## src/rtl/display_pkg.sv

```systemverilog
// Shared definitions for the seven-segment display path: digit count,
// blank pattern, hex-to-segment table and the display buffer word.
package display_pkg;

  localparam int NUM_DIGITS = 8;

  localparam logic [7:0] SEG_BLANK = 8'hFF;

  // Active-low {dp,g,f,e,d,c,b,a} with dp off; entry 0 is the rightmost byte.
  localparam logic [15:0][7:0] SEG_TABLE = {
    8'h8E, 8'h86, 8'hA1, 8'hC6,
    8'h83, 8'h88, 8'h90, 8'h80,
    8'hF8, 8'h82, 8'h92, 8'h99,
    8'hB0, 8'hA4, 8'hF9, 8'hC0
  };

  typedef struct packed {
    logic [31:0]           value;
    logic [NUM_DIGITS-1:0] en;
    logic [NUM_DIGITS-1:0] dp;
  } display_word_t;

endpackage

```

## src/rtl/hex_to_7seg.sv

```systemverilog
// Combinational hex nibble to active-low seven-segment pattern, with the
// decimal point carried in bit 7.
import display_pkg::*;

module hex_to_7seg (
  input  logic [3:0] nibble_i,
  input  logic       dp_i,
  output logic [7:0] segment_o
);

  logic [7:0] pattern;

  assign pattern   = SEG_TABLE[nibble_i];
  assign segment_o = {~dp_i, pattern[6:0]};

endmodule

```

## src/rtl/seven_seg_scanner.sv

```systemverilog
// Scans an 8-digit multiplexed display with a per-slot blank interval;
// updates are double-buffered and only take effect at a frame boundary.
import display_pkg::*;

module seven_seg_scanner #(
  parameter int DIGIT_CYCLES = 100000,
  parameter int BLANK_CYCLES = 1000
) (
  input  logic        ACLK,
  input  logic        ARESET,
  input  logic        update_valid,
  output logic        update_ready,
  input  logic [31:0] value_in,
  input  logic [7:0]  digit_en_in,
  input  logic [7:0]  dp_in,
  output logic        frame_start,
  output logic [7:0]  segment,
  output logic [7:0]  anode
);

  localparam int CW = (DIGIT_CYCLES > 1) ? $clog2(DIGIT_CYCLES) : 1;
  localparam logic [CW-1:0] CNT_LAST  = CW'(DIGIT_CYCLES - 1);
  localparam logic [CW-1:0] CNT_BLANK = CW'(BLANK_CYCLES);

  logic [CW-1:0]  cnt_q, cnt_d;
  logic [2:0]     idx_q, idx_d;
  display_word_t  pend_q, pend_d;
  display_word_t  act_q, act_d;
  logic           pend_full_q, pend_full_d;
  logic           rdy_q;
  logic [7:0]     seg_q, seg_d;
  logic [7:0]     anode_q, anode_d;
  logic           fs_q, fs_d;

  logic           slot_wrap;
  logic           frame_end;
  logic           xfer;
  logic           lit;
  logic [3:0]     cur_nibble;
  logic [7:0]     cur_seg;

  assign cur_nibble = act_q.value[{idx_q, 2'b00} +: 4];

  hex_to_7seg u_dec (
    .nibble_i  (cur_nibble),
    .dp_i      (act_q.dp[idx_q]),
    .segment_o (cur_seg)
  );

  always_comb begin
    slot_wrap   = (cnt_q == CNT_LAST);
    frame_end   = slot_wrap && (idx_q == 3'd7);
    xfer        = update_valid && rdy_q;

    cnt_d       = slot_wrap ? '0 : cnt_q + 1'b1;
    idx_d       = slot_wrap ? idx_q + 3'd1 : idx_q;

    pend_d      = pend_q;
    pend_full_d = pend_full_q;
    act_d       = act_q;

    // xfer implies the pending buffer is empty, so promotion and capture never collide.
    if (frame_end && pend_full_q) begin
      act_d       = pend_q;
      pend_full_d = 1'b0;
    end
    if (xfer) begin
      pend_d      = '{value: value_in, en: digit_en_in, dp: dp_in};
      pend_full_d = 1'b1;
    end

    lit     = (cnt_q >= CNT_BLANK) && act_q.en[idx_q];
    anode_d = lit ? ~(8'b1 << idx_q) : 8'hFF;
    seg_d   = lit ? cur_seg : SEG_BLANK;
    fs_d    = (cnt_q == '0) && (idx_q == 3'd0);
  end

  always_ff @(posedge ACLK) begin
    if (ARESET) begin
      cnt_q       <= '0;
      idx_q       <= '0;
      pend_q      <= '0;
      pend_full_q <= 1'b0;
      act_q       <= '0;
      rdy_q       <= 1'b1;
      seg_q       <= SEG_BLANK;
      anode_q     <= 8'hFF;
      fs_q        <= 1'b0;
    end else begin
      cnt_q       <= cnt_d;
      idx_q       <= idx_d;
      pend_q      <= pend_d;
      pend_full_q <= pend_full_d;
      act_q       <= act_d;
      rdy_q       <= ~pend_full_d;
      seg_q       <= seg_d;
      anode_q     <= anode_d;
      fs_q        <= fs_d;
    end
  end

  assign update_ready = rdy_q;
  assign segment      = seg_q;
  assign anode        = anode_q;
  assign frame_start  = fs_q;

endmodule

```

## config.mk

```make
export PLATFORM = ihp-sg13g2
export DESIGN_NAME = seven_seg_scanner
export DESIGN_NICKNAME = d
export VERILOG_FILES = /design/src/rtl/display_pkg.sv /design/src/rtl/hex_to_7seg.sv /design/src/rtl/seven_seg_scanner.sv
export SDC_FILE = /design/constraint.sdc
export NUM_CORES = 1
export LEC_CHECK = 0
export ABC_AREA = 1
export BUFFER_PORTS_ARGS = -buffer_cell sg13g2_buf_4
export CAP_MARGIN = 20
export CORE_AREA = 18 18 167 170
export DETAILED_ROUTE_END_ITERATION = 8
export DIE_AREA = 0 0 185 188
export PLACE_DENSITY = 0.71
export SETUP_SLACK_MARGIN = 0.05
export SLEW_MARGIN = 20
export SYNTH_ARGS = -nofsm -noshare
export SYNTH_HDL_FRONTEND = slang
export SYNTH_SLANG_ARGS = --single-unit
```

## constraint.sdc

```tcl
create_clock -name ACLK -period 1.8 [get_ports ACLK]
set_input_delay 0.45 -clock ACLK [delete_from_list [all_inputs] [get_ports ACLK]]
set_output_delay 0.45 -clock ACLK [all_outputs]
set_load 0.02 [all_outputs]
```

==> results of run 1 <==
-- metrics by stage --
stage	worst slack (ns)	instances
after global routing	0.01263	949
after detailed placement	0.1915	891
after global placement	0.2843	891
after CTS	0.1693	947
final	0.1868	949
after floorplan	0.5039	799
-- synth_stat cells (5+ instances only) --
master | n | area share [%]
dfrbpq_1 | 135 | 61
inv_1 | 121 | 6.0
o21ai_1 | 108 | 9.0
a21oi_1 | 103 | 8.6
nand2_1 | 41 | 2.7
nor2_1 | 38 | 2.5
buf_1 | 29 | 1.9
nor3_1 | 22 | 1.8
a22oi_1 | 14 | 1.4
nand3_1 | 10 | 0.83
buf_2 | 8 | 0.66
a221oi_1 | 5 | 0.66
nand4_1 | 5 | 0.50
-- area by class of cell --
cell class	instances	area, µm²
repair buffers	133	1502
clock inverters	7	38.10
inverters	123	676.8
tie cells	135	979.8
flip-flops and latches	135	6613
fillers	1064	7238
multi-input cells	367	3313
clock buffers	49	1504
-- repair_timing --
action / in CTS / in global routing
setup buffers: 0 / 2
hold endpoints to repair: 0 / 0
endpoints found under the setup margin: 0 / 20
resized for setup: 0 / 2
hold buffers: 0 / 0
-- worst max-delay path, cell delays in order (launching register included) --
cell      delay [ns]
dfrbpq_1        0.23
nand2_1         0.10
inv_2           0.09
buf_2           0.15
a221oi_1        0.17
nand2_1         0.11
nand2_1         0.07
inv_1           0.08
nor2_2          0.10
inv_1           0.06
nor2_1          0.10
inv_1           0.07
nand3_1         0.04
nand3_1         0.10
-- flip-flops by register name, indices dropped and copies added (netlist names) --
| register | flops |
|---|---|
| idx_q | 3 |
| update_ready | 1 |
| cnt_q | 17 |
| segment | 8 |
| anode | 8 |
| act_q | 48 |
| pend_q | 48 |
| pend_full_q | 1 |
| frame_start | 1 |
-- power groups by stage --
stage	combinational, mW	sequential [mW]	clock (mW)
finish	0.260	4.16	3.69
floorplan	0.142	4.18	0
detailed placement	0.254	4.19	0
CTS	0.256	4.16	3.74
global placement	0.246	4.19	0
global route	0.294	4.16	3.88
-- final timing paths --
kind                    startpoint               endpoint  slack [ns]  cells past startpoint
max          idx_q[0]$_SDFFE_PP0P_  segment[1]$_SDFF_PP1_        0.19                     13
min                         ARESET  idx_q[0]$_SDFFE_PP0P_        0.26                      2
max reg2reg  idx_q[0]$_SDFFE_PP0P_  segment[1]$_SDFF_PP1_        0.19                     13
min reg2reg    cnt_q[0]$_SDFF_PP0_    cnt_q[0]$_SDFF_PP0_        0.28                      1
-- cell families after synthesis --
kind of cell,Yosys count,share of synthesized area (%)
other cells,1,0.06644
buf+inv,162,9.135
simple gates,136,10.55
flops,135,60.54
compound gates,231,19.71
-- per-layer routing --
layer   vias up  part of all wire [%]
Metal2     2161                    57
Metal3       87                    41
Metal5        -                     0
Metal4        0                   1.7
Metal1     2732                     -
-- placed cells by master, fill, tap and decap left out --
| cell | n |
|---|---|
| nand2b_2 | 1 |
| nand4_1 | 5 |
| a221oi_1 | 5 |
| nor2_2 | 4 |
| nor3_1 | 22 |
| a22oi_1 | 14 |
| dfrbpq_1 | 135 |
| nand2b_1 | 1 |
| nor2b_1 | 3 |
| nand2_2 | 3 |
| inv_2 | 1 |
| buf_16 | 16 |
| a21oi_2 | 1 |
| buf_8 | 34 |
| nor3_2 | 3 |
| nand3b_1 | 1 |
| nor2b_2 | 1 |
| nor2_1 | 37 |
| inv_4 | 1 |
| a21oi_1 | 103 |
| inv_1 | 128 |
| buf_1 | 49 |
| nand2_1 | 40 |
| nand3_1 | 10 |
| or2_1 | 1 |
| o21ai_1 | 108 |
| tiehi | 135 |
| buf_2 | 15 |
| and3_1 | 1 |
| nor4_1 | 3 |
| buf_4 | 68 |
==> run summary, run 1 <==
Syn Inst Count - 665
Netlist cell types - 30
Avg Cell Area, Syn - 16.43 µm²
Residual DRC - 0
Core ar. - 21870 µm²
final core utilization - 66.90%
Tapcells - 0
antenna violations before repair - 0
LEAKAGE - 547.3 nW
H-tree depth - 5
GRT overflow - 0
final number of setup-violating endpoints - 0
type of the worst setup path - reg2reg
drt initial violations - 254
GRT Metal3 Usage - 11.71%
Metal4 Wirelength - 344 µm
Max Root-Sink Buffers - 3
largest net degree at the start of global routing - 17
first drt pass iteration count - 7
GRT busiest layer - Metal2
Std-Cell Rows - 39
pwr/cell area - 554.3 nW/µm²
CTS tree - done
Clock Pin Slew Worst Setup and Hold Paths - 0.02 ns
Final Instance Area - 14630 µm²
Post-synth top flop - dfrbpq_1
routed length on Metal2 - 11.26 mm
Peak Freq - 619.9 MHz
area grow syn2layout - 33.90%
CTS root buf - buf_8
internal power - 6.871 mW
worst-margin pin slew - 0.2503 ns
max-fanout violation count - 1
CP Capture Type - register
first-pass GRT wire length - 31.90 mm
worst-path fanout max - 8
TritonCTS Buffers - 49
relative slew slack - 90.02%
worst path arrival time - 1.84 ns
Tot Pwr - 8.108 mW
Slew Limit Fails - 0
Vias - 4980
starting density of the core - 49.96%
Logic pwr share - 3.2%
status - finished with violations
Switching Power - 1.236 mW
Synth Warn # - 1
clock network power share - 45.5%
HP Class - in2reg
Skew-Pair Late Insertion Delay - 0.36 ns
Total GRT Usage - 7.755%
Total Nets Final - 995
failing checks - max-fanout violations
wire per inst - 20.81 µm
Startpoint Class - register
cell area after placement - 13060 µm²
Metal3 wire len - 8.141 mm
post-detail-place hpwl - 14.94 mm
register area share after synthesis - 60.54%
Fin. Hold Viols - 0
Die Footprint - 34780 µm²
share of layout cells above drive strength 1 - 15.60%
Worst Skew - 0.005377 ns
Sw Ratio - 15.24%
Reg power frac - 51.3%
vias in the first global route - 5096
worst vdd ir - 24410 µV
IO Pins - 69
final antenna diode count - 0
Clock Sinks - 135
Hold Slack - 0.2606 ns
I/O Buffers - 68
Vias/cell - 5.248
Seq cells post-synth - 135
fin crit share - 89.62%
Post-Syn Area - 10920 µm²
Chip Width - 185 µm
Final min period - 1.613 ns
maxcap violations - 0
Die H - 188 µm
RSZ-0062 raised after global routing - yes
gpl congestion - 0.5018
GRT Metal2 Usage - 20.14%
Worst Path Required - 2.02 ns
Routed Antenna Nets - 0
Routed WL - 19.75 mm
setup_tns - 0 ns
grt Metal4 use - 0%
(Power assumes the default switching activity.)
==> run 2: changes to the inputs <==
--- a/config.mk
+++ b/config.mk
@@ -17,3 +17,4 @@
 export SYNTH_ARGS = -nofsm -noshare
 export SYNTH_HDL_FRONTEND = slang
 export SYNTH_SLANG_ARGS = --single-unit
+export TNS_END_PERCENT = 50
==> constraint.sdc (replaced) <==
create_clock -name ACLK -period 1.7 [get_ports ACLK]
set_input_delay 0.425 -clock ACLK [delete_from_list [all_inputs] [get_ports ACLK]]
set_output_delay 0.425 -clock ACLK [all_outputs]
set_load 0.02 [all_outputs]
==> run summary, run 2 (synthesized netlist as in run 1, its figures left out) <==
most frequent cells in the layout - 135 x dfrbpq_1, 135 x tiehi, 127 x inv_1
Total GRT Usage - 7.966% (+0.21 points)
Vias/cell - 5.260 (+0.23%)
CTS root buf - buf_8
worst-margin pin slew - 0.2160 ns (-0.03429 ns)
CTS tree - done
first-pass GRT wire length - 32.57 mm (+2.1%)
biggest regs - act_q x48, pend_q x48, cnt_q x17
Die H - 188 µm (unchanged)
worst path arrival time - 1.79 ns (-0.05 ns)
setup_tns - 0 ns (unchanged)
share of layout cells above drive strength 1 - 15.75% (+0.15 points)
Routed Antenna Nets - 0 (unchanged)
failing checks - max-fanout violations
gpl congestion - 0.5001 (-0.34%)
Total Nets Final - 1005 (+1.0%)
wire per inst - 20.85 µm (+0.19%)
Hold Buf Count CTS - 0 (unchanged)
post-detail-place hpwl - 15.26 mm (+2.1%)
IO Pins - 69 (unchanged)
Tot Pwr - 8.625 mW (+6.4%)
Core ar. - 21870 µm² (unchanged)
Clock Sinks - 135 (unchanged)
Clock Pin Slew Worst Setup and Hold Paths - 0.03 ns (about the same)
Final min period - 1.544 ns (-0.06918 ns)
type of the worst setup path - reg2reg
Worst Path Required - 1.94 ns (-0.08 ns)
fin crit share - 90.82% (+1.2 points)
Max Root-Sink Buffers - 3 (unchanged)
Peak Freq - 647.7 MHz (+4.5%)
Slew Limit Fails - 0 (unchanged)
max-fanout violation count - 1 (unchanged)
H-tree depth - 5 (unchanged)
first drt pass iteration count - 4 (-3)
Worst Skew - 0.008729 ns (+0.003353 ns)
Chip Width - 185 µm (unchanged)
status - finished with violations
final antenna diode count - 0 (unchanged)
CP Capture Type - register
drt initial violations - 264 (+3.9%)
maxcap violations - 0 (unchanged)
HP Class - in2reg
Fin. Hold Viols - 0 (unchanged)
Skew-Pair Late Insertion Delay - 0.37 ns (about the same)
area grow syn2layout - 34.76%
starting density of the core - 49.96% (unchanged)
I/O Buffers - 68 (unchanged)
RSZ-0062 raised after global routing - yes
largest net degree at the start of global routing - 17 (unchanged)
GRT overflow - 0 (unchanged)
pwr/cell area - 585.8 nW/µm² (+5.7%)
Die Footprint - 34780 µm² (unchanged)
TritonCTS Buffers - 49 (unchanged)
vias in the first global route - 5280 (+3.6%)
final number of setup-violating endpoints - 0 (unchanged)
Vias - 5044 (+1.3%)
worst vdd ir - 12160 µV (-50%)
relative slew slack - 91.38% (+1.4 points)
Tapcells - 0 (unchanged)
Residual DRC - 0 (unchanged)
Startpoint Class - register
Routed WL - 19.99 mm (+1.2%)
worst-path fanout max - 4 (-4)
antenna violations before repair - 0 (unchanged)
LEAKAGE - 546.9 nW (about the same)
Std-Cell Rows - 39 (unchanged)
==> run 2: path summary, 6_finish.rpt <==
path                  startpoint               endpoint  slack (ns)  cells after the start
max          cnt_q[0]$_SDFF_PP0_   cnt_q[16]$_SDFF_PP0_        0.16                     10
min                       ARESET  idx_q[0]$_SDFFE_PP0P_        0.24                      2
max reg2reg  cnt_q[0]$_SDFF_PP0_   cnt_q[16]$_SDFF_PP0_        0.16                     10
min reg2reg  cnt_q[0]$_SDFF_PP0_    cnt_q[0]$_SDFF_PP0_        0.28                      1
==> run 2: routing by layer <==
layer   part of all wire (%)  vias to the layer above  wire, µm  track usage (%)
Metal1                     -                     2757         -                -
Metal2                    56                     2210     11190            20.33
Metal3                    42                       77      8315            12.28
Metal4                   2.4                        0       489          0.03771
Metal5                     0                        -         0                0
==> run 2: cell type report <==
class	count	area (µm²)
inverters	123	678.6
clock buffers	49	1504
repair buffers	143	1588
multi-input cells	367	3320
clock inverters	7	38.10
fillers	1048	7143
flip-flops and latches	135	6613
tie cells	135	979.8
==> run 2: per-stage QoR <==
step                      instances  setup slack [ns]  hold WS (ns)  area [µm²]  util [%]
after CTS                       948           0.09050        0.2248       14620     66.86
final                           959            0.1560        0.2422       14720     67.33
after detailed placement        892            0.1099        0.2755       13080     59.80
after floorplan                 799            0.4039        0.2579       11900         -
after global routing            959           0.02684        0.2093       14720     67.33
after global placement          892            0.2171        0.2733       13080     59.80
==> run 2: timing repair <==
action                                 4_1_cts  5_1_grt
setup buffers                                0       11
setup endpoints to repair                    0       43
resized for setup                            0        5
endpoints found under the hold margin        0        0
==> run 2: critical path, stage by stage (launching register included) <==
cell and delay, ns:
dfrbpq_1 0.20, nand2_2 0.09, nor3_2 0.12, nand4_1 0.13
buf_2 0.11, nor3_2 0.15, nand4_1 0.22, nor3_2 0.19
nand2_2 0.10, nand2b_2 0.04, nor2b_2 0.09
==> run 2: report_power, final <==
part,switching (mW),internal (mW),total (mW)
Clock,1.15,2.80,3.95
Combinational,0.162,0.114,0.276
Sequential,0.0360,4.37,4.40
Total,1.35,7.28,8.62
==> run 3: changes to the inputs <==
==> constraint.sdc (replaced) <==
create_clock -name ACLK -period 1.7 [get_ports ACLK]
set_input_delay 0.255 -clock ACLK [delete_from_list [all_inputs] [get_ports ACLK]]
set_output_delay 0.255 -clock ACLK [all_outputs]
set_load 0.02 [all_outputs]
==> run summary, run 3 (synthesized netlist as in run 1, its figures left out) <==
cell area after placement - 13080 µm² (unchanged)
Total GRT Usage - 8.005% (+0.039 points)
Final Instance Area - 14710 µm² (about the same)
Fin. Hold Viols - 0 (unchanged)
maxcap violations - 0 (unchanged)
Total Nets Final - 999 (-0.60%)
first-pass GRT wire length - 32.94 mm (+1.1%)
setup_tns - 0 ns (unchanged)
area grow syn2layout - 34.65% (about the same)
Filler Cells Inserted - 1057 (+0.86%)
GRT overflow - 0 (unchanged)
RSZ-0062 raised after global routing - no
starting density of the core - 49.96% (unchanged)
type of the worst setup path - reg2reg
area of the multi-input gates - 3338 µm² (+0.55%)
gpl congestion - 0.4986 (-0.30%)
CP max-delay cell - dfrbpq_1
Hold Buf Count CTS - 0 (unchanged)
antenna violations before repair - 0 (unchanged)
Residual DRC - 0 (unchanged)
Worst Skew - 0.01703 ns (+0.008304 ns)
Core ar. - 21870 µm² (unchanged)
Slew Limit Fails - 0 (unchanged)
HP Class - in2reg
final number of setup-violating endpoints - 0 (unchanged)
vias in the first global route - 5270 (-0.19%)
Routed Antenna Nets - 0 (unchanged)
Hold Slack - 0.06008 ns (-0.1821 ns)
Startpoint Class - register
LEAKAGE - 544.3 nW (-0.47%)
CTS tree - done
fin crit share - 91.94% (+1.1 points)
Peak Freq - 639.8 MHz (-1.2%)
Worst Path Required - 1.93 ns (about the same)
Final min period - 1.563 ns (+0.01894 ns)
Chip Width - 185 µm (unchanged)
I/O Buffers - 68 (unchanged)
CP Cell Sequence - inv_1 > nor2_2 > buf_2 > buf_1 > a22oi_1 > nand3_1 > nand2_1 > nor2_1 > nand2_1 > nor2b_1 > o21ai_1
IO Pins - 69 (unchanged)
worst vdd ir - 6697 µV (-45%)
Vias - 5021 (-0.46%)
H-tree depth - 5 (unchanged)
pre-CTS setup slack - 0.1414 ns (+0.03152 ns)
Vias/cell - 5.269 (+0.17%)
Die Footprint - 34780 µm² (unchanged)
worst-path fanout max - 7 (+3)
Std-Cell Rows - 39 (unchanged)
wire per inst - 21.03 µm (+0.89%)
pwr/cell area - 584.8 nW/µm² (-0.17%)
CTS root buf - buf_8
cell family with most CP delay - simple AND/OR/NAND/NOR gates
Die H - 188 µm (unchanged)
max-fanout violation count - 1 (unchanged)
relative slew slack - 91.54% (+0.16 points)
TritonCTS Buffers - 49 (unchanged)
drt initial violations - 242 (-8.3%)
register area - 6613 µm² (unchanged)
Max stage delay on crit path - 0.22 ns (about the same)
CP Capture Type - register
Clock Pin Slew Worst Setup and Hold Paths - 0.03 ns (about the same)
Skew-Pair Late Insertion Delay - 0.37 ns (about the same)
CP bufs+invs - 3 (+2)
Max Root-Sink Buffers - 3 (unchanged)
status - finished with violations
Clock Sinks - 135 (unchanged)
largest net degree at the start of global routing - 17 (unchanged)
Routed WL - 20.04 mm (+0.26%)
most frequent CP cell - nand2_1
worst-margin pin slew - 0.2121 ns (-0.003922 ns)
final worst setup slack - 0.1371 ns (-0.01894 ns)
biggest regs - act_q x48, pend_q x48, cnt_q x17
first drt pass iteration count - 4 (unchanged)
final antenna diode count - 0 (unchanged)
post-detail-place hpwl - 15.04 mm (-1.4%)
failing checks - max-fanout violations
worst path arrival time - 1.79 ns (about the same)
share of layout cells above drive strength 1 - 16.47% (+0.73 points)
most frequent cells in the layout - 135 x dfrbpq_1, 135 x tiehi, 127 x inv_1
Tapcells - 0 (unchanged)
==> run 3: final cells by class <==
class                      instances  share of cell area (%)
clock buffer                      49                   10.23
clock inverter                     7                  0.2590
inverter                         123                   4.613
multi-input combinational        367                   22.70
sequential                       135                   44.96
tie                              135                   6.661
timing repair buffer             137                   10.58
==> run 3: what timing repair did <==
item                       4_1_cts  5_1_grt
setup buffers                    0        6
gates resized for setup          0        9
setup endpoints to repair        0       35
==> run 3: where the power goes <==
part	switching (mW)	total, mW	internal, mW
logic	0.164	0.277	0.113
clock network	1.13	3.92	2.80
registers	0.0345	4.40	4.37
==> run 3: path summary, 6_finish.rpt <==
kind | endpoint | slack (ns) | depth (start not counted) | start
max reg2reg | segment[3]$_SDFF_PP1_ | 0.14 | 11 | idx_q[1]$_SDFFE_PP0P_
max | segment[3]$_SDFF_PP1_ | 0.14 | 11 | idx_q[1]$_SDFFE_PP0P_
min reg2reg | cnt_q[0]$_SDFF_PP0_ | 0.28 | 1 | cnt_q[0]$_SDFF_PP0_
min | idx_q[0]$_SDFFE_PP0P_ | 0.06 | 2 | ARESET
==> run 3: through the flow <==
step	total power [mW]	utilization, %	cells
6_report	8.603	67.27	953
5_1_grt	8.854	67.27	953
4_1_cts	8.642	66.86	947
3_5_place_dp	4.704	59.80	891
3_3_place_gp	4.693	59.80	891
2_1_floorplan	4.572	-	799
==> run 3: worst reg2reg max path, stage delays in order, from the launching register on <==
cell      delay (ns)
dfrbpq_1        0.22
inv_1           0.10
nor2_2          0.10
buf_2           0.11
buf_1           0.09
a22oi_1         0.07
nand3_1         0.05
nand2_1         0.20
nor2_1          0.19
nand2_1         0.11
nor2b_1         0.10
o21ai_1         0.09
==> run 3: per-layer routing <==
metal | wire length, µm | global-route usage (%) | vias to the layer above | share of wire [%]
Metal4 | 546 | 0.05028 | 2 | 2.7
Metal3 | 8124 | 11.93 | 100 | 41
Metal5 | 19 | 0 | - | 0.095
Metal1 | - | - | 2749 | -
Metal2 | 11350 | 20.93 | 2170 | 57
